**config.mk**
```make
export PLATFORM = ihp-sg13g2
export DESIGN_NAME = path_delay_monitor_flat
export DESIGN_NICKNAME = d
export VERILOG_FILES = /design/src/rtl/path_delay_monitor_pkg.sv /design/src/rtl/path_delay_monitor_if.sv /design/src/rtl/path_sync_2ff.sv /design/src/rtl/path_delay_monitor.sv /design/src/flat_wrapper.sv
export SDC_FILE = /design/constraint.sdc
export NUM_CORES = 1
export LEC_CHECK = 0
export BUFFER_PORTS_ARGS = -buffer_cell sg13g2_buf_2
export CORE_MARGIN = 20
export CORE_UTILIZATION = 63
export DETAILED_ROUTE_END_ITERATION = 10
export PLACE_DENSITY = 0.91
export SYNTH_ARGS = -nofsm -noshare
export SYNTH_HDL_FRONTEND = slang
export SYNTH_SLANG_ARGS = --single-unit
```
**constraint.sdc**
```tcl
create_clock -name clk -period 5.4 [get_ports clk]
set_input_delay 0.27 -clock clk [delete_from_list [all_inputs] [get_ports clk]]
set_output_delay 0.27 -clock clk [all_outputs]
set_load 0.03 [all_outputs]
```
**src/rtl/path_delay_monitor_pkg.sv**
```systemverilog
// Shared types and constants for the path delay monitor.
// Latency: n/a (declarations only).
// Backpressure: n/a.
package path_mon_pkg;

  typedef enum logic [2:0] {
    IDLE   = 3'd0,
    PRE_LO = 3'd1,
    RISE   = 3'd2,
    PRE_HI = 3'd3,
    FALL   = 3'd4,
    REPORT = 3'd5
  } state_t;

  // Depth of the path_out synchronizer; also the delay a zero-delay path reports.
  localparam int SYNC_STAGES = 2;

endpackage

```
**src/rtl/path_delay_monitor_if.sv**
```systemverilog
// Control/result bundle between a run requester and the path delay monitor.
// Latency: n/a (wires only).
// Backpressure: start is ignored while busy; results hold until the next done.
interface path_delay_monitor_if #(
  parameter int CNT_W = 8
);
  logic             start;
  logic [CNT_W-1:0] threshold;
  logic             busy;
  logic             done;
  logic [CNT_W-1:0] delay_rise;
  logic [CNT_W-1:0] delay_fall;
  logic             alarm;
  logic             timeout;

  modport master (
    output start, threshold,
    input  busy, done, delay_rise, delay_fall, alarm, timeout
  );

  modport slave (
    input  start, threshold,
    output busy, done, delay_rise, delay_fall, alarm, timeout
  );
endinterface

```
**src/rtl/path_sync_2ff.sv**
```systemverilog
// Brings the asynchronous path output into the clk domain.
// Latency: SYNC_STAGES (2) cycles.
// Backpressure: none.
module path_sync_2ff
  import path_mon_pkg::*;
(
  input  logic clk,
  input  logic rst_n,
  input  logic d,
  output logic q
);

  logic [SYNC_STAGES-1:0] ff;

  // Shift the raw input through the synchronizer chain; clears to 0 on reset.
  always_ff @(posedge clk or negedge rst_n) begin
    if (!rst_n) ff <= '0;
    else        ff <= {ff[SYNC_STAGES-2:0], d};
  end

  assign q = ff[SYNC_STAGES-1];

endmodule

```
**src/rtl/path_delay_monitor.sv**
```systemverilog
// Launches a rise then a fall into the path under test and times each arrival.
// Latency: 2*SETTLE + 2*(delay+2) + 2 cycles from accepted start to done on a clean path.
// Backpressure: start accepted only in IDLE; results hold until the next done pulse.
module path_delay_monitor
  import path_mon_pkg::*;
#(
  parameter int CNT_W   = 8,
  parameter int TIMEOUT = 200,
  parameter int SETTLE  = 4,
  parameter int EXP_INV = 0
) (
  input  logic                 clk,
  input  logic                 rst_n,
  path_delay_monitor_if.slave  ctl,
  output logic                 path_in,
  input  logic                 path_out
);

  localparam int               SET_W       = (SETTLE < 2) ? 1 : $clog2(SETTLE);
  localparam logic [SET_W-1:0] SETTLE_LAST = SET_W'(SETTLE - 1);
  localparam logic [CNT_W-1:0] TIMEOUT_C   = CNT_W'(TIMEOUT);
  localparam logic             INV         = (EXP_INV != 0);

  state_t             state, state_nx;
  logic [CNT_W-1:0]   cnt, cnt_nx;
  logic [SET_W-1:0]   scnt, scnt_nx;
  logic               to_flag, to_nx;
  logic [CNT_W-1:0]   rise_q, rise_nx;
  logic [CNT_W-1:0]   thr_q;
  logic               path_in_nx;
  logic               report_ld;
  logic [CNT_W-1:0]   fall_val;
  logic [CNT_W-1:0]   worst;
  logic               sync_out;
  logic               match;

  logic               done_q, alarm_q, timeout_q;
  logic [CNT_W-1:0]   delay_rise_q, delay_fall_q;

  path_sync_2ff u_sync (
    .clk   (clk),
    .rst_n (rst_n),
    .d     (path_out),
    .q     (sync_out)
  );

  // The path has "arrived" when the synchronized output matches the driven level.
  assign match = (sync_out == (path_in ^ INV));

  // State, counters and per-run scratch; reset aborts a run with path_in low.
  always_ff @(posedge clk or negedge rst_n) begin
    if (!rst_n) begin
      state   <= IDLE;
      cnt     <= '0;
      scnt    <= '0;
      to_flag <= 1'b0;
      rise_q  <= '0;
      thr_q   <= '0;
      path_in <= 1'b0;
    end else begin
      state   <= state_nx;
      cnt     <= cnt_nx;
      scnt    <= scnt_nx;
      to_flag <= to_nx;
      rise_q  <= rise_nx;
      path_in <= path_in_nx;
      if (state == IDLE && ctl.start) thr_q <= ctl.threshold;
    end
  end

  // Next-state logic: settle windows, measurement phases and timeout handling.
  always_comb begin
    state_nx  = state;
    cnt_nx    = cnt;
    scnt_nx   = scnt;
    to_nx     = to_flag;
    rise_nx   = rise_q;
    report_ld = 1'b0;
    fall_val  = '0;
    unique case (state)
      IDLE: begin
        if (ctl.start) begin
          state_nx = PRE_LO;
          cnt_nx   = '0;
          scnt_nx  = '0;
          to_nx    = 1'b0;
          rise_nx  = '0;
        end
      end
      PRE_LO, PRE_HI: begin
        // A mismatch anywhere in the window restarts the settle count.
        if ((match && scnt == SETTLE_LAST) || cnt == TIMEOUT_C) begin
          if (!(match && scnt == SETTLE_LAST)) to_nx = 1'b1;
          state_nx = (state == PRE_LO) ? RISE : FALL;
          cnt_nx   = '0;
          scnt_nx  = '0;
        end else begin
          cnt_nx  = cnt + CNT_W'(1);
          scnt_nx = match ? scnt + SET_W'(1) : '0;
        end
      end
      RISE: begin
        if (match || cnt == TIMEOUT_C) begin
          if (!match) to_nx = 1'b1;
          rise_nx  = cnt;
          state_nx = PRE_HI;
          cnt_nx   = '0;
          scnt_nx  = '0;
        end else begin
          cnt_nx = cnt + CNT_W'(1);
        end
      end
      FALL: begin
        if (match || cnt == TIMEOUT_C) begin
          if (!match) to_nx = 1'b1;
          fall_val  = cnt;
          report_ld = 1'b1;
          state_nx  = REPORT;
        end else begin
          cnt_nx = cnt + CNT_W'(1);
        end
      end
      REPORT:  state_nx = IDLE;
      default: state_nx = IDLE;
    endcase
  end

  // Drive the path high only while launching or holding the rising level.
  always_comb begin
    path_in_nx = 1'b0;
    if (state_nx == RISE || state_nx == PRE_HI) path_in_nx = 1'b1;
  end

  assign worst = (rise_q > fall_val) ? rise_q : fall_val;

  // Results load on the edge into REPORT so done and the values appear together.
  always_ff @(posedge clk or negedge rst_n) begin
    if (!rst_n) begin
      done_q       <= 1'b0;
      delay_rise_q <= '0;
      delay_fall_q <= '0;
      alarm_q      <= 1'b0;
      timeout_q    <= 1'b0;
    end else begin
      done_q <= report_ld;
      if (report_ld) begin
        delay_rise_q <= rise_q;
        delay_fall_q <= fall_val;
        timeout_q    <= to_nx;
        alarm_q      <= to_nx | (worst > thr_q);
      end
    end
  end

  assign ctl.busy       = (state != IDLE);
  assign ctl.done       = done_q;
  assign ctl.delay_rise = delay_rise_q;
  assign ctl.delay_fall = delay_fall_q;
  assign ctl.alarm      = alarm_q;
  assign ctl.timeout    = timeout_q;

endmodule

```
**src/flat_wrapper.sv**
```systemverilog
// flat-port wrapper written by rule: the top's interface ports become plain ports
module path_delay_monitor_flat import path_mon_pkg::*;
#(
  parameter int CNT_W   = 8,
  parameter int TIMEOUT = 200,
  parameter int SETTLE  = 4,
  parameter int EXP_INV = 0
)
  (clk, rst_n, path_in, path_out, ctl_start, ctl_threshold, ctl_busy, ctl_done, ctl_delay_rise, ctl_delay_fall, ctl_alarm, ctl_timeout);
  path_delay_monitor_if #(.CNT_W(CNT_W)) ctl_i ();
  input  logic clk;
  input  logic rst_n;
  output logic path_in;
  input  logic path_out;
  input wire logic [$bits(ctl_i.start)-1:0] ctl_start;
  input wire logic [$bits(ctl_i.threshold)-1:0] ctl_threshold;
  output wire logic [$bits(ctl_i.busy)-1:0] ctl_busy;
  output wire logic [$bits(ctl_i.done)-1:0] ctl_done;
  output wire logic [$bits(ctl_i.delay_rise)-1:0] ctl_delay_rise;
  output wire logic [$bits(ctl_i.delay_fall)-1:0] ctl_delay_fall;
  output wire logic [$bits(ctl_i.alarm)-1:0] ctl_alarm;
  output wire logic [$bits(ctl_i.timeout)-1:0] ctl_timeout;
  assign ctl_i.start = ctl_start;
  assign ctl_i.threshold = ctl_threshold;
  assign ctl_busy = ctl_i.busy;
  assign ctl_done = ctl_i.done;
  assign ctl_delay_rise = ctl_i.delay_rise;
  assign ctl_delay_fall = ctl_i.delay_fall;
  assign ctl_alarm = ctl_i.alarm;
  assign ctl_timeout = ctl_i.timeout;
  path_delay_monitor #(.CNT_W(CNT_W), .TIMEOUT(TIMEOUT), .SETTLE(SETTLE), .EXP_INV(EXP_INV)) u_core (.clk(clk), .rst_n(rst_n), .ctl(ctl_i), .path_in(path_in), .path_out(path_out));
endmodule
```
**ihp-sg13g2_excerpts/config.mk**
```make
# Some lines of ihp-sg13g2/config.mk
# The design's config.mk overrides what is set with ?=.
export DONT_USE_CELLS += \
sg13g2_lgcp_1 \
sg13g2_sighold \
sg13g2_slgcp_1 \
sg13g2_dfrbp_2
export IO_PLACER_V ?= Metal2
export IO_PLACER_H ?= Metal3
export MIN_ROUTING_LAYER    ?= Metal2
export MAX_ROUTING_LAYER    ?= Metal5
```
**ihp-sg13g2_excerpts/tech.lef**
```lef
# Some lines of ihp-sg13g2/lef/sg13g2_tech.lef
LAYER Metal1
  TYPE ROUTING ;
  DIRECTION HORIZONTAL ;
  PITCH 0.42 ;
  WIDTH 0.16 ;
END Metal1
LAYER Metal2
  TYPE ROUTING ;
  DIRECTION VERTICAL ;
  PITCH 0.48 ;
  WIDTH 0.20 ;
END Metal2
LAYER Metal3
  TYPE ROUTING ;
  DIRECTION HORIZONTAL ;
  PITCH 0.42 ;
  WIDTH 0.20 ;
END Metal3
LAYER Metal4
  TYPE ROUTING ;
  DIRECTION VERTICAL ;
  PITCH 0.48 ;
  WIDTH 0.20 ;
END Metal4
LAYER Metal5
  TYPE ROUTING ;
  DIRECTION HORIZONTAL ;
  PITCH 0.42 ;
  WIDTH 0.20 ;
END Metal5
# Some lines of ihp-sg13g2/lef/sg13g2_stdcell.lef
SITE CoreSite
  CLASS CORE ;
  SIZE 0.48 BY 3.78 ;
END CoreSite
```
**ihp-sg13g2_excerpts/setRC.tcl**
```tcl
# Some lines of ihp-sg13g2/setRC.tcl
# kohm/um and pF/um, for estimates until the routed wires are extracted.
set_layer_rc -layer Metal2 -resistance 2.53519E-03 -capacitance 1.69121E-04
set_layer_rc -layer Metal3 -resistance 1.54329E-03 -capacitance 1.82832E-04
set_layer_rc -layer Metal4 -resistance 6.31424E-04 -capacitance 1.66454E-04
set_layer_rc -layer Metal5 -resistance 6.84051E-04 -capacitance 8.57431E-05
set_wire_rc -signal -resistance 2.07259E-03 -capacitance 1.73072E-04
set_wire_rc -clock -resistance 2.48603E-03 -capacitance 1.44812E-04
```
**ihp-sg13g2_excerpts/cells.lib**
```liberty
/* An excerpt, not the whole library; the values are those that the flow read. It holds, for a
   selection of cell families, the type with the most total area after synthesis (run 1). Some cells
   of the worst setup path after synthesis (run 1) are included. Delay tables are given for some
   arcs of that path. Of an arc's conditions, only those that set its delay on the path are kept.
   Other cells, attributes and tables are omitted. */
/* ihp-sg13g2/lib/sg13g2_stdcell_typ_1p20V_25C.lib */
library (sg13g2_stdcell_typ_1p20V_25C) {
  delay_model : table_lookup;
  capacitive_load_unit (1,pf);
  leakage_power_unit : "1pW";
  time_unit : "1ns";
  voltage_unit : "1V";
  nom_temperature : 25;
  nom_voltage : 1.2;
  operating_conditions (sg13g2_stdcell_typ_1p20V_25C) {
    process : 1;
    temperature : 25;
    voltage : 1.2;
  }
  lu_table_template (TIMING_DELAY_7x7ds1) {
    variable_1 : input_net_transition;
    variable_2 : total_output_net_capacitance;
  }
  cell (sg13g2_a22oi_1) {
    area : 10.8486;
    pin (Y) {
      direction : "output";
      function : "!((A1*A2)+(B1*B2))";
      max_capacitance : 0.3;
      timing () {
        related_pin : "A2";
        timing_sense : negative_unate;
        timing_type : combinational;
        when : "(A1 * B1)";
        cell_rise (TIMING_DELAY_7x7ds1) {
          index_1 ("0.0186, 0.0966, 0.174, 0.3294, 0.6408, 1.263, 2.5074");
          index_2 ("0.001, 0.0234, 0.039, 0.0648, 0.108, 0.18, 0.3");
          values ( \
            "0.0613914, 0.19217, 0.281642, 0.430346, 0.678371, 1.09188, 1.78201", \
            "0.0914372, 0.225951, 0.315976, 0.46448, 0.713476, 1.12657, 1.81727", \
            "0.110246, 0.254308, 0.345001, 0.493732, 0.742196, 1.15669, 1.84546", \
            "0.135567, 0.304329, 0.400462, 0.552075, 0.801306, 1.21529, 1.90483", \
            "0.166234, 0.383976, 0.495571, 0.660718, 0.918833, 1.33579, 2.02576", \
            "0.19977, 0.497113, 0.636707, 0.833165, 1.12242, 1.56313, 2.26241", \
            "0.24372, 0.647254, 0.836079, 1.09066, 1.4424, 1.95054, 2.70573" \
          );
        }
      }
    }
    pin (A1) {
      direction : "input";
      capacitance : 0.00310361;
      rise_capacitance : 0.00308057;
      fall_capacitance : 0.00312665;
    }
    pin (A2) {
      direction : "input";
      capacitance : 0.00309569;
      rise_capacitance : 0.00314706;
      fall_capacitance : 0.00304433;
    }
    pin (B1) {
      direction : "input";
      capacitance : 0.00303787;
      rise_capacitance : 0.00317505;
      fall_capacitance : 0.0029007;
    }
    pin (B2) {
      direction : "input";
      capacitance : 0.00301539;
      rise_capacitance : 0.00307879;
      fall_capacitance : 0.002952;
    }
  }
  cell (sg13g2_buf_8) {
    area : 23.5872;
    pin (X) {
      direction : "output";
      function : "A";
      max_capacitance : 2.4;
      timing () {
        related_pin : "A";
        timing_sense : positive_unate;
        timing_type : combinational;
        cell_rise (TIMING_DELAY_7x7ds1) {
          index_1 ("0.0186, 0.0966, 0.174, 0.3294, 0.6408, 1.263, 2.5074");
          index_2 ("0.001, 0.1872, 0.312, 0.5184, 0.864, 1.44, 2.4");
          values ( \
            "0.0558704, 0.128711, 0.172578, 0.244419, 0.365035, 0.565099, 0.898737", \
            "0.0936785, 0.167695, 0.211413, 0.283443, 0.403843, 0.604508, 0.938082", \
            "0.118276, 0.194256, 0.23788, 0.309986, 0.430223, 0.630608, 0.964049", \
            "0.153844, 0.234287, 0.277558, 0.348997, 0.468887, 0.668695, 1.00243", \
            "0.202884, 0.292883, 0.335451, 0.406911, 0.526009, 0.725633, 1.05896", \
            "0.269509, 0.377137, 0.419155, 0.489546, 0.608051, 0.806617, 1.13888", \
            "0.359444, 0.487487, 0.536873, 0.606497, 0.725066, 0.923544, 1.25452" \
          );
        }
      }
    }
    pin (A) {
      direction : "input";
      capacitance : 0.00856578;
      rise_capacitance : 0.00870885;
      fall_capacitance : 0.00842272;
    }
  }
  cell (sg13g2_dfrbpq_1) {
    area : 48.9888;
    cell_leakage_power : 510.516;
    pin (Q) {
      direction : "output";
      function : "IQ";
      max_capacitance : 0.3;
    }
    pin (CLK) {
      direction : "input";
      capacitance : 0.00276968;
      rise_capacitance : 0.00296935;
      fall_capacitance : 0.00253673;
    }
    pin (D) {
      direction : "input";
      capacitance : 0.00141962;
      rise_capacitance : 0.00140953;
      fall_capacitance : 0.00142972;
    }
    pin (RESET_B) {
      direction : "input";
      capacitance : 0.00508666;
      rise_capacitance : 0.00509659;
      fall_capacitance : 0.00507838;
    }
    ff (IQ,IQN) {
      clear : "RESET_B'";
      clocked_on : "CLK";
      next_state : "D";
    }
  }
  cell (sg13g2_mux2_1) {
    area : 18.144;
    cell_leakage_power : 246.339;
    pin (X) {
      direction : "output";
      function : "(!S*A0)+(S*A1)";
      max_capacitance : 0.3;
    }
    pin (A0) {
      direction : "input";
      capacitance : 0.00278055;
      rise_capacitance : 0.00282301;
      fall_capacitance : 0.00273808;
    }
    pin (A1) {
      direction : "input";
      capacitance : 0.00288461;
      rise_capacitance : 0.0029269;
      fall_capacitance : 0.00284232;
    }
    pin (S) {
      direction : "input";
      capacitance : 0.00505031;
      rise_capacitance : 0.00509659;
      fall_capacitance : 0.00500403;
    }
  }
  cell (sg13g2_o21ai_1) {
    area : 9.072;
    cell_leakage_power : 126.64;
    pin (Y) {
      direction : "output";
      function : "!((A1+A2)*B1)";
      max_capacitance : 0.3;
    }
    pin (A1) {
      direction : "input";
      capacitance : 0.00337155;
      rise_capacitance : 0.00346418;
      fall_capacitance : 0.00327892;
    }
    pin (A2) {
      direction : "input";
      capacitance : 0.0033406;
      rise_capacitance : 0.00352754;
      fall_capacitance : 0.00315366;
    }
    pin (B1) {
      direction : "input";
      capacitance : 0.00320963;
      rise_capacitance : 0.00329962;
      fall_capacitance : 0.00311964;
    }
  }
}
```
# Word level (Yosys, flattened, before mapping)
# Cells that the tools add are included.
word_totals:
  register_bits: 52
  in_bits: 12
  output_inout_bits: 21
  wordCells: 75
classes:
  addsub: 2
  magnitude_cmp: 2
  n_eq_ne: 12
  n_mux: 30
  bitwise_logic: 1
  reduce_logical: 15
ops:
  columns: ["cell", "count"]
  rows:
  - ["$mux 8", 8]
  - ["$pmux 8 s4", 1]
  - ["$gt 8x8->1", 2]
  - ["$pmux 8 s2", 1]
  - ["$mux 3", 5]
  - ["$eq 3x2->1 const B", 4]
  - ["$pmux 3 s4", 1]
  - ["$reduce_and 3->1", 3]
  - ["$add 8x1->8 const B", 1]
  - ["$eq 8x8->1 const B", 1]
  - ["$mux 1", 8]
  - ["$mux 2", 4]
  - ["$pmux 2 s3", 1]
  - ["$reduce_bool 3->1", 2]
  - ["$ne 2x2->1 const B", 2]
  - ["$reduce_bool 4->1", 1]
  - ["$reduce_or 2->1", 2]
  - ["$eq 3x1->1 const B", 1]
  - ["$eq 3x3->1 const B", 1]
  - ["$logic_not 3->1", 1]
  - ["$logic_or 1x1->1", 3]
  - ["$pmux 1 s3", 1]
  - ["$add 2x1->2 const B", 1]
  - ["$eq 2x2->1 const B", 1]
  - ["5 further kinds", 6]

# Longest topological paths before layout
# Gate-level depths: netlist (run 1).
logic_depth:
  word_depth: 8
  mapped_depth: 13
  mapped_depth_nobuf: 11

# Modules after synthesis
# A second synthesis (run 1) with hierarchy kept.
unflattened:
  hier_cells: 368
  hier_area_um2: 5530.0
modules_own_cells:
  columns: ["mod", "instances", "cells_per_inst", "area_each_um2", "seq_area_each_um2"]
  rows:
  - ["path_delay_monitor", 1, 366, 5432.0, 2400.5]
  - ["path_sync_2ff", 1, 2, 98.0, 98.0]

# Worst setup path before layout (run 1)
# No wires, ideal clock.
synth_timing:
  path_kind: "register to register"
  from: "register u_core.cnt[6]"
  to: "register u_core.alarm_q, in the netlist u_core.ctl.alarm"
  setup_time_ns: 0.117
  t_arrival_ns: 1.709
  required_time_ns: 5.283
  setup_slack_ns: 3.574
  stages_incl_launch_ff: 12
  path_buffers: 1
  synth_period_minus_slack_ns: 1.826
  path_cell_list: "dfrbpq_1 -> nor2b_1 -> nand4_1 -> a221oi_1 -> and4_1 -> a21o_2 -> buf_8 -> mux2_1 -> a22oi_1 -> nand3_1 -> a21oi_1 -> a21o_1"
synth_via:
  elab_chain_len: 8
  word_cells_on_any_way: 14
  classes_between: "order compare (2); eq/ne (1); mux (8); bitwise (1); reduce/logical (2)"
synth_rtl:
  columns: ["item", "line", "source"]
  rows:
  - ["from (decl)", "path_delay_monitor.sv:25", "logic [CNT_W-1:0] cnt, cnt_nx;"]
  - ["from (signal assigned)", "path_delay_monitor.sv:62", "cnt <= cnt_nx;"]
  - ["$eq 8x8->1", "path_delay_monitor.sv:92, path_delay_monitor.sv:103, path_delay_monitor.sv:114", null]
  - ["$logic_or 1x1->1", "path_delay_monitor.sv:103, path_delay_monitor.sv:114", null]
  - ["$mux 8", "path_delay_monitor.sv:114", "if (match || cnt == TIMEOUT_C) begin"]
  - ["$mux 8", "path_delay_monitor.sv:80", "unique case (state)"]
  - ["$gt 8x8->1", "path_delay_monitor.sv:134", "assign worst = (rise_q > fall_val) ? rise_q : fall_val;"]
  - ["$mux 8", "path_delay_monitor.sv:134", null]
  - ["$gt 8x8->1", "path_delay_monitor.sv:150", "alarm_q <= to_nx | (worst > thr_q);"]
  - ["$or 1x1->1", "path_delay_monitor.sv:150", null]
  - ["to (signal assigned)", "path_delay_monitor.sv:150", null]
  - ["to (decl)", "path_delay_monitor.sv:37", "logic done_q, alarm_q, timeout_q;"]
# Parallel ways exist; a longest one is shown, timed or not.
# A chain may end at the register's enable or synchronous reset.

# Worst setup path after layout (run 1)
# Same ends and word-level chain as after synthesis.

# Cells and area after synthesis (run 1), for the excerpt's cell types
synth_cell_usage:
  columns: ["cell", "count", "area_um2"]
  rows:
  - ["dfrbpq_1", 51, 2498.4]
  - ["mux2_1", 25, 453.6]
  - ["o21ai_1", 39, 353.8]
  - ["a22oi_1", 7, 75.9]
  - ["buf_8", 3, 70.8]
  - ["types not in the excerpt (27)", 205, 1877.9]
  - ["total", 330, 5330.4]

# Cell delays on the worst setup path before layout (run 1)
# No wires, ideal clock.
synth_path_start:
  path_kind: "register to register"
  launch_clk_at_ns: 0.0000
synth_arcs:
  columns: ["cell", "pins", "edges", "in_slew_ns", "fanout", "load_pF", "arc_delay_ns"]
  rows:
  - ["dfrbpq_1", "CLK->Q", "rise->rise", 0.0000, 7, 0.0227, 0.2104]
  - ["nor2b_1", "B_N->Y", "rise->rise", 0.1004, 2, 0.0057, 0.1339]
  - ["nand4_1", "D->Y", "rise->fall", 0.0666, 5, 0.0181, 0.2362]
  - ["a221oi_1", "B2->Y", "fall->rise", 0.2303, 2, 0.0057, 0.2142]
  - ["and4_1", "B->X", "rise->rise", 0.1576, 3, 0.0082, 0.2028]
  - ["a21o_2", "A2->X", "rise->rise", 0.0604, 3, 0.0164, 0.1344]
  - ["buf_8", "A->X", "rise->rise", 0.0514, 10, 0.0403, 0.0873]
  - ["mux2_1", "S->X", "rise->fall", 0.0347, 1, 0.0030, 0.1515]
  - ["a22oi_1", "A2->Y", "fall->rise", 0.0360, 1, 0.0031, 0.0805]
  - ["nand3_1", "B->Y", "rise->fall", 0.0689, 1, 0.0028, 0.0814]
  - ["a21oi_1", "B1->Y", "fall->rise", 0.0695, 1, 0.0028, 0.0735]
  - ["a21o_1", "A2->X", "rise->rise", 0.0591, 1, 0.0014, 0.1032]
synth_capture:
  t_arrival_ns: 1.7094
  required_time_ns: 5.2834
  setup_slack_ns: 3.5740

==> run metrics, run 1 <==
Tcrit/Tclk final between 40% and 50%; Critical-path top delay cell nand4_1; P_sw between 400 and 500 uW; syn_area_per_cell around 16 um2; first-pass GRT wire length around 16000 um; area share of and/or/nand/nor cells after synthesis between 10% and 20%; Die Area between 0.015 and 0.02 mm2; Worst Hold Class input port to register; top_reg_cell synth dfrbpq_1; most frequent cells in the layout 51 x dfrbpq_1, 39 x o21ai_1, 35 x inv_1, 32 x buf_2, 31 x nor2_1; CP Class register to register; half-perimeter wire length after placement about 7700 um; sequential cell area fraction in the yosys report a little under half; Slew HR 85.3%; Mapped Cells 330; worst path cell trace nor2b_1, nand4_1, a21oi_2, buf_1, o21ai_1, and4_1, a21o_2, buf_1, mux2_1, o21ai_1, a221oi_1, nor2_1, a21o_1; placer's final routability congestion estimate 0.482; R2R Setup Slk approximately 3 ns; CP max stage delay about 0.3 ns; initial antenna violation count 0; CTS Buf Count 9; CP top delay family compound AO/OA/AOI/OAI gates; Post-CTS Setup Bufs 0; Boundary Pins 33; status finished, final reports clean; chip height ~130 um; Design Power roughly 1400 uW; clock sinks 51; Layout Cells excl Fill just under 400; WL final approximately 9800 um; Flop pwr share about 50%; H-tree lvl count 3; most common cell after layout, fill and taps aside dfrbpq_1; xor/xnor cell area share of the yosys netlist approximately 3.5%; nets@finish 397; Synth Warn # 1; post-place setup slack between 3 and 4 ns; Worst-Margin Slew 0.369 ns; Initial Util 66.9%; unrepaired setup endpoints after global routing no; routed vias/inst around 6.7; DR DRC count 0; setup tns final 0 ns; insertion delay to the later sink of the worst-skew pair roughly 0.23 ns; worst path arrival time approximately 2.5 ns; Worst Path Required 5.52 ns; post-synthesis compound-gate area fraction between 15 and 20%; Root Driver buf_4; Overflow after GRT 0; Reg clk slew, reported paths around 0.050 ns; min cycle time layout approximately 2.4 ns; Synth cell types 32; Row Count 23; pin count of the biggest net entering global routing 9; CP Buf/Inv Count 2; Cell Area, Synth ~0.0053 mm2; Power Density 243 mW/mm2; Worst Path Max Fanout 8; DRT antenna net count 0; fmax just over 0.4 GHz; largest family of logic cells by synthesized area simple AND/OR/NAND/NOR gates; via count of the first global-routing pass ~2500; Port Buffer Count 32; pins over their fanout limit 0; Leak Pwr approximately 0.17 uW; Total GRT Usage 7.91%; crit start category register; worst vdd ir 0.00329 V; hold buffers post-CTS 0; capturing element type of the critical path register; Pins Over Slew Limit 0; Antenna Cells 0; Synth-to-Final Area Change 8.34%; Clock Skew just under 0.01 ns; post-synthesis mux area share 8.51%; Pre-Repair DR Iteration Count 4; Combinational Power Share approximately two fifths; syn_nets about 340; Max-cap violations 0; Post-CTS Resized 0; initial DRC count 236; power share of the clock group 10.4%; Seq cells post-synth 51; Sw Ratio 32.6%; CTS tree built; Placeable Area around 0.008 mm2; Cells after DPL between 300 and 400; share of cells above drive strength 1 about an eighth; die boundary width about 130 um; well tap count 0; P_int 947 uW; clock tree buffer depth 2; Wirelength per Cell 25.3 um; final setup fails 0; PnR worst setup slack around 3 ns; Hold Violations, Final 0; Via Count around 2600
[sequential cells by signal, summed over array words and instances (netlist names)]
signal,flops
u_core.cnt,8
u_core.ctl.delay_fall,8
u_core.ctl.delay_rise,8
u_core.rise_q,8
u_core.thr_q,8
u_core.state,3
u_core.scnt,2
u_core.u_sync.ff,2
u_core.ctl.alarm,1
u_core.ctl.done,1
u_core.ctl.timeout,1
u_core.to_flag,1
[power by group through the flow]
stage	logic, uW	clock network [uW]	registers (uW)
floorplan	491	0	687
global placement	520	0	705
detailed placement	543	0	709
CTS	545	148	703
global route	605	162	712
finish	555	146	703
[metrics by stage]
| step | instance area (um2) | hold WS [ns] | util, % |
|---|---|---|---|
| 6_report | 5780 | 0.116 | 72.5 |
| 4_1_cts | 5780 | 0.106 | 72.5 |
| 3_3_place_gp | 5620 | 0.192 | 70.5 |
| 2_1_floorplan | 5330 | 0.184 | - |
| 5_1_grt | 5780 | 0.0924 | 72.5 |
| 3_5_place_dp | 5620 | 0.185 | 70.5 |
[cell type report]
type	instances	area [um2]
fill	374	2200
multi-input combinational	235	2480
inverter	30	163
timing repair buffer	58	479
clock inverter	5	27.2
sequential	51	2500
clock buffer	9	131
[cells by family after synthesis]
group / count (synthesis)
compound gates: 79
mux: 25
buf+inv: 44
flops: 51
xor+xnor: 13
simple gates: 118
[layer usage]
| metal | wire [um] | vias to the layer above | GRT usage, % | share of wire (%) |
|---|---|---|---|---|
| Metal1 | - | 1283 | - | - |
| Metal3 | 4270 | 123 | 11.8 | 44 |
| Metal4 | 600 | 0 | 0.189 | 6.1 |
| Metal5 | 0 | - | 0 | 0 |
| Metal2 | 4940 | 1190 | 20.8 | 50 |
[synth_stat cells (8+ instances only)]
| cell type | n | area, um2 |
|---|---|---|
| nor2_1 | 31 | 225 |
| mux2_1 | 25 | 454 |
| nand2b_1 | 13 | 118 |
| a221oi_1 | 8 | 116 |
| nand3_1 | 13 | 118 |
| nand2_1 | 25 | 181 |
| inv_1 | 30 | 163 |
| buf_1 | 8 | 58.1 |
| o21ai_1 | 39 | 354 |
| a21oi_1 | 16 | 145 |
| dfrbpq_1 | 51 | 2500 |
| and2_1 | 8 | 72.6 |
| xnor2_1 | 10 | 145 |
[final timing paths]
kind | startpoint | endpoint | depth (start not counted)
max | u_core.cnt[6] | u_core.ctl.alarm | 13
max in group asynchronous | rst_n | u_core.ctl.delay_rise[4] | 4
max reg2reg | u_core.cnt[6] | u_core.ctl.alarm | 13
min | path_out | u_core.u_sync.ff[0] | 1
min in group asynchronous | rst_n | u_core.ctl.delay_fall[5] | 1
min reg2reg | u_core.u_sync.ff[0] | u_core.u_sync.ff[1] | 0
(Power assumes the default switching activity.)
==> inputs of run 2 (changes only) <==
--- a/config.mk
+++ b/config.mk
@@ -7,9 +7,9 @@
 export LEC_CHECK = 0
 export BUFFER_PORTS_ARGS = -buffer_cell sg13g2_buf_2
 export CORE_MARGIN = 20
-export CORE_UTILIZATION = 63
+export CORE_UTILIZATION = 53
 export DETAILED_ROUTE_END_ITERATION = 10
-export PLACE_DENSITY = 0.91
+export PLACE_DENSITY = 0.82
 export SYNTH_ARGS = -nofsm -noshare
 export SYNTH_HDL_FRONTEND = slang
 export SYNTH_SLANG_ARGS = --single-unit
==> constraint.sdc (replaced) <==
create_clock -name clk -period 2.1 [get_ports clk]
set_input_delay 0.105 -clock clk [delete_from_list [all_inputs] [get_ports clk]]
set_output_delay 0.105 -clock clk [all_outputs]
set_load 0.03 [all_outputs]
==> run 2 against run 1 <==
Effect of this change: clock skew grew 0.0030 ns; global-route usage shrank 1.1 points; fmax grew 19%; critical path type unchanged; highest routed layer unchanged.
==> run metrics, run 2 (synthesis gave the netlist of run 1 again) <==
Clock Skew ~0.013 ns; CP top delay family compound AO/OA/AOI/OAI gates; CP Buf/Inv Count 3; Worst Path Max Fanout 8; via count of the first global-routing pass about 2400; insertion delay to the later sink of the worst-skew pair between 0.2 and 0.3 ns; first-pass GRT wire length between 15000 and 20000 um; well tap count 0; Root Driver buf_4; Die Area just under 0.02 mm2; min cycle time layout approximately 2.0 ns; Wirelength per Cell around 24 um; setup tns final 0 ns; CTS Buf Count 9; r2r startpoint u_core.cnt[3]; most frequent cells in the layout 50 x dfrbpq_1, 39 x o21ai_1, 35 x inv_1, 35 x buf_2, 35 x buf_1; CP most frequent cell o21ai_1; CP Class register to register; chip height between 100 and 150 um; Synth-to-Final Area Change 10.9%; pins over their fanout limit 0; Worst-Margin Slew 0.335 ns; worst setup path start u_core.cnt[3]; Antenna Cells 0; H-tree lvl count 3; Hold Crit Start ctl_threshold[1]; Worst Hold Class input port to register; DRT antenna net count 0; final setup fails 0; Max-cap violations 0; half-perimeter wire length after placement 7730 um; worst path cell trace nor2b_2, nand4_1, buf_1, a21oi_2, buf_2, o21ai_1, and4_1, a21o_2, buf_8, and3_1, a221oi_1, o21ai_1, nand2b_1, a21o_1; clock tree buffer depth 2; nets@finish 411; R2R Setup Slk approximately 0.077 ns; WL final just under 10000 um; clock sinks slightly above 50; fmax ~0.49 GHz; Row Count 25; Port Buffer Count 32; Reg clk slew, reported paths around 0.05 ns; worst path arrival time around 2.2 ns; Via Count 2540; Boundary Pins 33; CTS tree built; status finished, final reports clean; worst vdd ir approximately 0.011 V; Design Power approximately 3700 uW; Fill cells approximately 470; Power Density slightly above 600 mW/mm2; placer's final routability congestion estimate a little under 0.5; Tcrit/Tclk final a little over nine tenths; Critical-path top delay cell dfrbpq_1; initial DRC count between 150 and 200; routed vias/inst ~6.3; Final Util a little over three fifths; pin count of the biggest net entering global routing 9; Slew HR between 80% and 90%; CP max stage delay between 0.2 and 0.3 ns; share of cells above drive strength 1 12.9%; Initial Util 56.5%; capturing element type of the critical path register; initial antenna violation count 0; most common cell after layout, fill and taps aside dfrbpq_1; Pins Over Slew Limit 0; Worst Path Required approximately 2.2 ns; Overflow after GRT 0; Total GRT Usage 6.85%; Placeable Area approximately 0.0094 mm2; crit start category register; Leak Pwr roughly 0.25 uW; Hold Violations, Final 0; DR DRC count 0; Pre-Repair DR Iteration Count 4; die boundary width around 140 um
-- run 2: area by class of cell --
type | count | area (um2) | area share, %
clock buffer | 9 | 131 | 2.21
timing repair buffer | 72 | 611 | 10.3
clock inverter | 5 | 27.2 | 0.461
inverter | 30 | 163 | 2.76
multi-input combinational | 235 | 2480 | 41.9
sequential | 51 | 2500 | 42.3
-- run 2: metal layers --
layer	vias up	wire length, um	GRT usage (%)
Metal2	1121	5120	17.9
Metal5	-	0	0
Metal3	104	4180	10.4
Metal1	1315	-	-
Metal4	0	544	0
-- run 2: what timing repair did --
item	in CTS	in global routing
endpoints found under the setup margin	0	1
resized for setup	0	3
setup buffers	0	6
hold endpoints to repair	1	0
hold buffers	1	0
-- run 2: path summary, 6_finish.rpt --
kind	depth (start not counted)	to
worst min register to register	0	u_core.u_sync.ff[1]
worst max register to register	14	u_core.ctl.alarm
max in group asynchronous	4	u_core.cnt[0]
min in group asynchronous	1	u_core.ctl.timeout
worst min-delay path	2	u_core.thr_q[1]
worst max-delay path	14	u_core.ctl.alarm
-- run 2: power by group --
group / total (uW) / internal [uW] / switching (uW)
clock network: 371 / 165 / 206
registers: 1820 / 1630 / 188
logic: 1490 / 711 / 777
-- run 2: per-stage QoR --
step	hold WS (ns)	setup WS (ns)	instances	cell area, um2
2_1_floorplan	0.137	0.274	330	5330
4_1_cts	0.0416	0.0519	396	5850
6_report	0.0555	0.0766	402	5910
3_3_place_gp	0.190	0.146	381	5670
5_1_grt	0.0287	-0.0107	402	5910
3_5_place_dp	0.193	0.0772	381	5670
==> inputs of run 3 (changes only) <==
--- a/config.mk
+++ b/config.mk
@@ -9,7 +9,8 @@
 export CORE_MARGIN = 20
 export CORE_UTILIZATION = 53
 export DETAILED_ROUTE_END_ITERATION = 10
-export PLACE_DENSITY = 0.82
+export PLACE_DENSITY = 0.86
+export SKIP_CTS_REPAIR_TIMING = 1
 export SYNTH_ARGS = -nofsm -noshare
 export SYNTH_HDL_FRONTEND = slang
 export SYNTH_SLANG_ARGS = --single-unit
==> run 3 against run 2 <==
Effect of this change: core utilization grew 0.27 points; clock power about the same; first-iteration DRC count up 14%; via count increased by 2.3%; non-clock buffer count rose by 5; hold slack got worse by 0.0049 ns; clock-buffer cell count unchanged; worst setup slack better by 0.020 ns; critical endpoint unchanged; largest cell class unchanged.
==> run metrics, run 3 (synthesis gave the netlist of run 1 again) <==
most common cell after layout, fill and taps aside dfrbpq_1; power share of the clock group around 10%; Pre-Repair DR Iteration Count 4; Power Density 627 mW/mm2; pin count of the biggest net entering global routing 9; P_sw about 1200 uW; insertion delay to the later sink of the worst-skew pair 0.24 ns; Hold Violations, Final 0; r2r startpoint u_core.rise_q[1]; pins over their fanout limit 0; Pins Over Slew Limit 0; Final Util between 60% and 70%; R2R depth 12; Wirelength per Cell 24.7 um; Total GRT Usage between 7 and 8%; placer's final routability congestion estimate approximately 0.5; nets@finish between 400 and 500; Boundary Pins 33; DR DRC count 0; P_int 2510 uW; Via Count 2599; Root Driver buf_4; reg2reg end u_core.ctl.alarm; Combinational Power Share about two fifths; routed vias/inst ~6.4; H-tree lvl count 3; Worst Hold Class input port to asynchronous set/reset pin; capturing element type of the critical path register; share of cells above drive strength 1 13.3%; status finished, final reports clean; Leak Pwr 0.251 uW; Initial Util approximately 56%; Tcrit/Tclk final a little over nine tenths; DRT antenna net count 0; Worst-Margin Slew 0.355 ns; placed cell area 0.00568 mm2; Placeable Area around 0.0094 mm2; via count of the first global-routing pass between 2000 and 2500; WL final 10100 um; clock tree buffer depth 2; worst vdd ir around 0.006 V; worst path arrival time about 2.1 ns; fmax roughly 0.5 GHz; Reg clk slew, reported paths about 0.05 ns; crit start category register; min cycle time layout roughly 2 ns; worst setup path start u_core.rise_q[1]; initial DRC count approximately 220; Sw Ratio between 30% and 40%; clock sinks 51; well tap count 0; Worst Path Max Fanout 7; CTS tree built; Clock Skew ~0.0085 ns; Max-cap violations 0; first-pass GRT wire length 15700 um; Worst Path Required about 2.2 ns; Slew HR a little under nine tenths; final setup fails 0; R2R Setup Slk 0.1 ns; CTS Buf Count 9; CP Class register to register; Fill cells about 490; Die Area approximately 0.02 mm2; chip height 140 um; fin area about 0.0059 mm2; Row Count 25; die boundary width roughly 140 um; Port Buffer Count 32; half-perimeter wire length after placement around 8000 um; initial antenna violation count 0; Overflow after GRT 0; Antenna Cells 0; Synth-to-Final Area Change 11.3%; Flop pwr share a little under 50%; most frequent cells in the layout 48 x dfrbpq_1, 40 x buf_1, 39 x o21ai_1, 36 x buf_2, 35 x inv_1
[run 3: power groups by stage]
stage	Sequential, uW	Combinational (uW)	Clock (uW)
after global routing	1830	1660	412
final	1810	1540	374
after global placement	1810	1360	0
after floorplan	1770	1260	0
after detailed placement	1820	1420	0
after CTS	1800	1430	383
[run 3: worst max-delay path, stage by stage (launching register included)]
cell and delay (ns):
dfrbpq_1 0.29, nor2_1 0.13, and4_1 0.12, or4_1 0.18, o21ai_1 0.12, and4_1 0.20
a21o_2 0.17, buf_1 0.10, mux2_1 0.16, a22oi_1 0.10, nand3_1 0.11, a21oi_1 0.09
a21o_1 0.11
[run 3: stage by stage]
step,hold WS (ns),total power [uW],TNS (ns),setup slack [ns],std cells
6_report,0.0506,3720,0,0.0964,407
5_1_grt,0.0248,3900,-0.0108,-0.0108,407
4_1_cts,-0.0538,3620,0,0.00424,397
3_5_place_dp,0.186,3240,0,0.0313,383
3_3_place_gp,0.186,3170,0,0.170,383
2_1_floorplan,0.137,3030,0,0.274,330
[run 3: layer usage]
metal	global-route usage, %	up-vias	wire [um]
Metal2	18.0	1178	5190
Metal4	0.285	0	512
Metal5	0	-	0
Metal3	10.7	96	4360
Metal1	-	1325	-
[run 3: worst max-delay path by stage]
stage,endpoint,slack [ns],depth (start not counted)
floorplan,u_core.ctl.alarm,0.27,11
global placement,u_core.ctl.alarm,0.17,11
detailed placement,u_core.ctl.alarm,0.03,11
CTS,u_core.ctl.alarm,0.004,11
global route,u_core.ctl.alarm,-0.01,14
finish,u_core.ctl.alarm,0.1,12
[run 3: layout make-up]
cell class / instances / area (um2) / area share [%]
flip-flops and latches: 51 / 2500 / 42.2
multi-input cells: 235 / 2480 / 41.7
repair buffers: 77 / 633 / 10.7
inverters: 30 / 163 / 2.75
clock buffers: 9 / 131 / 2.20
clock inverters: 5 / 27.2 / 0.459
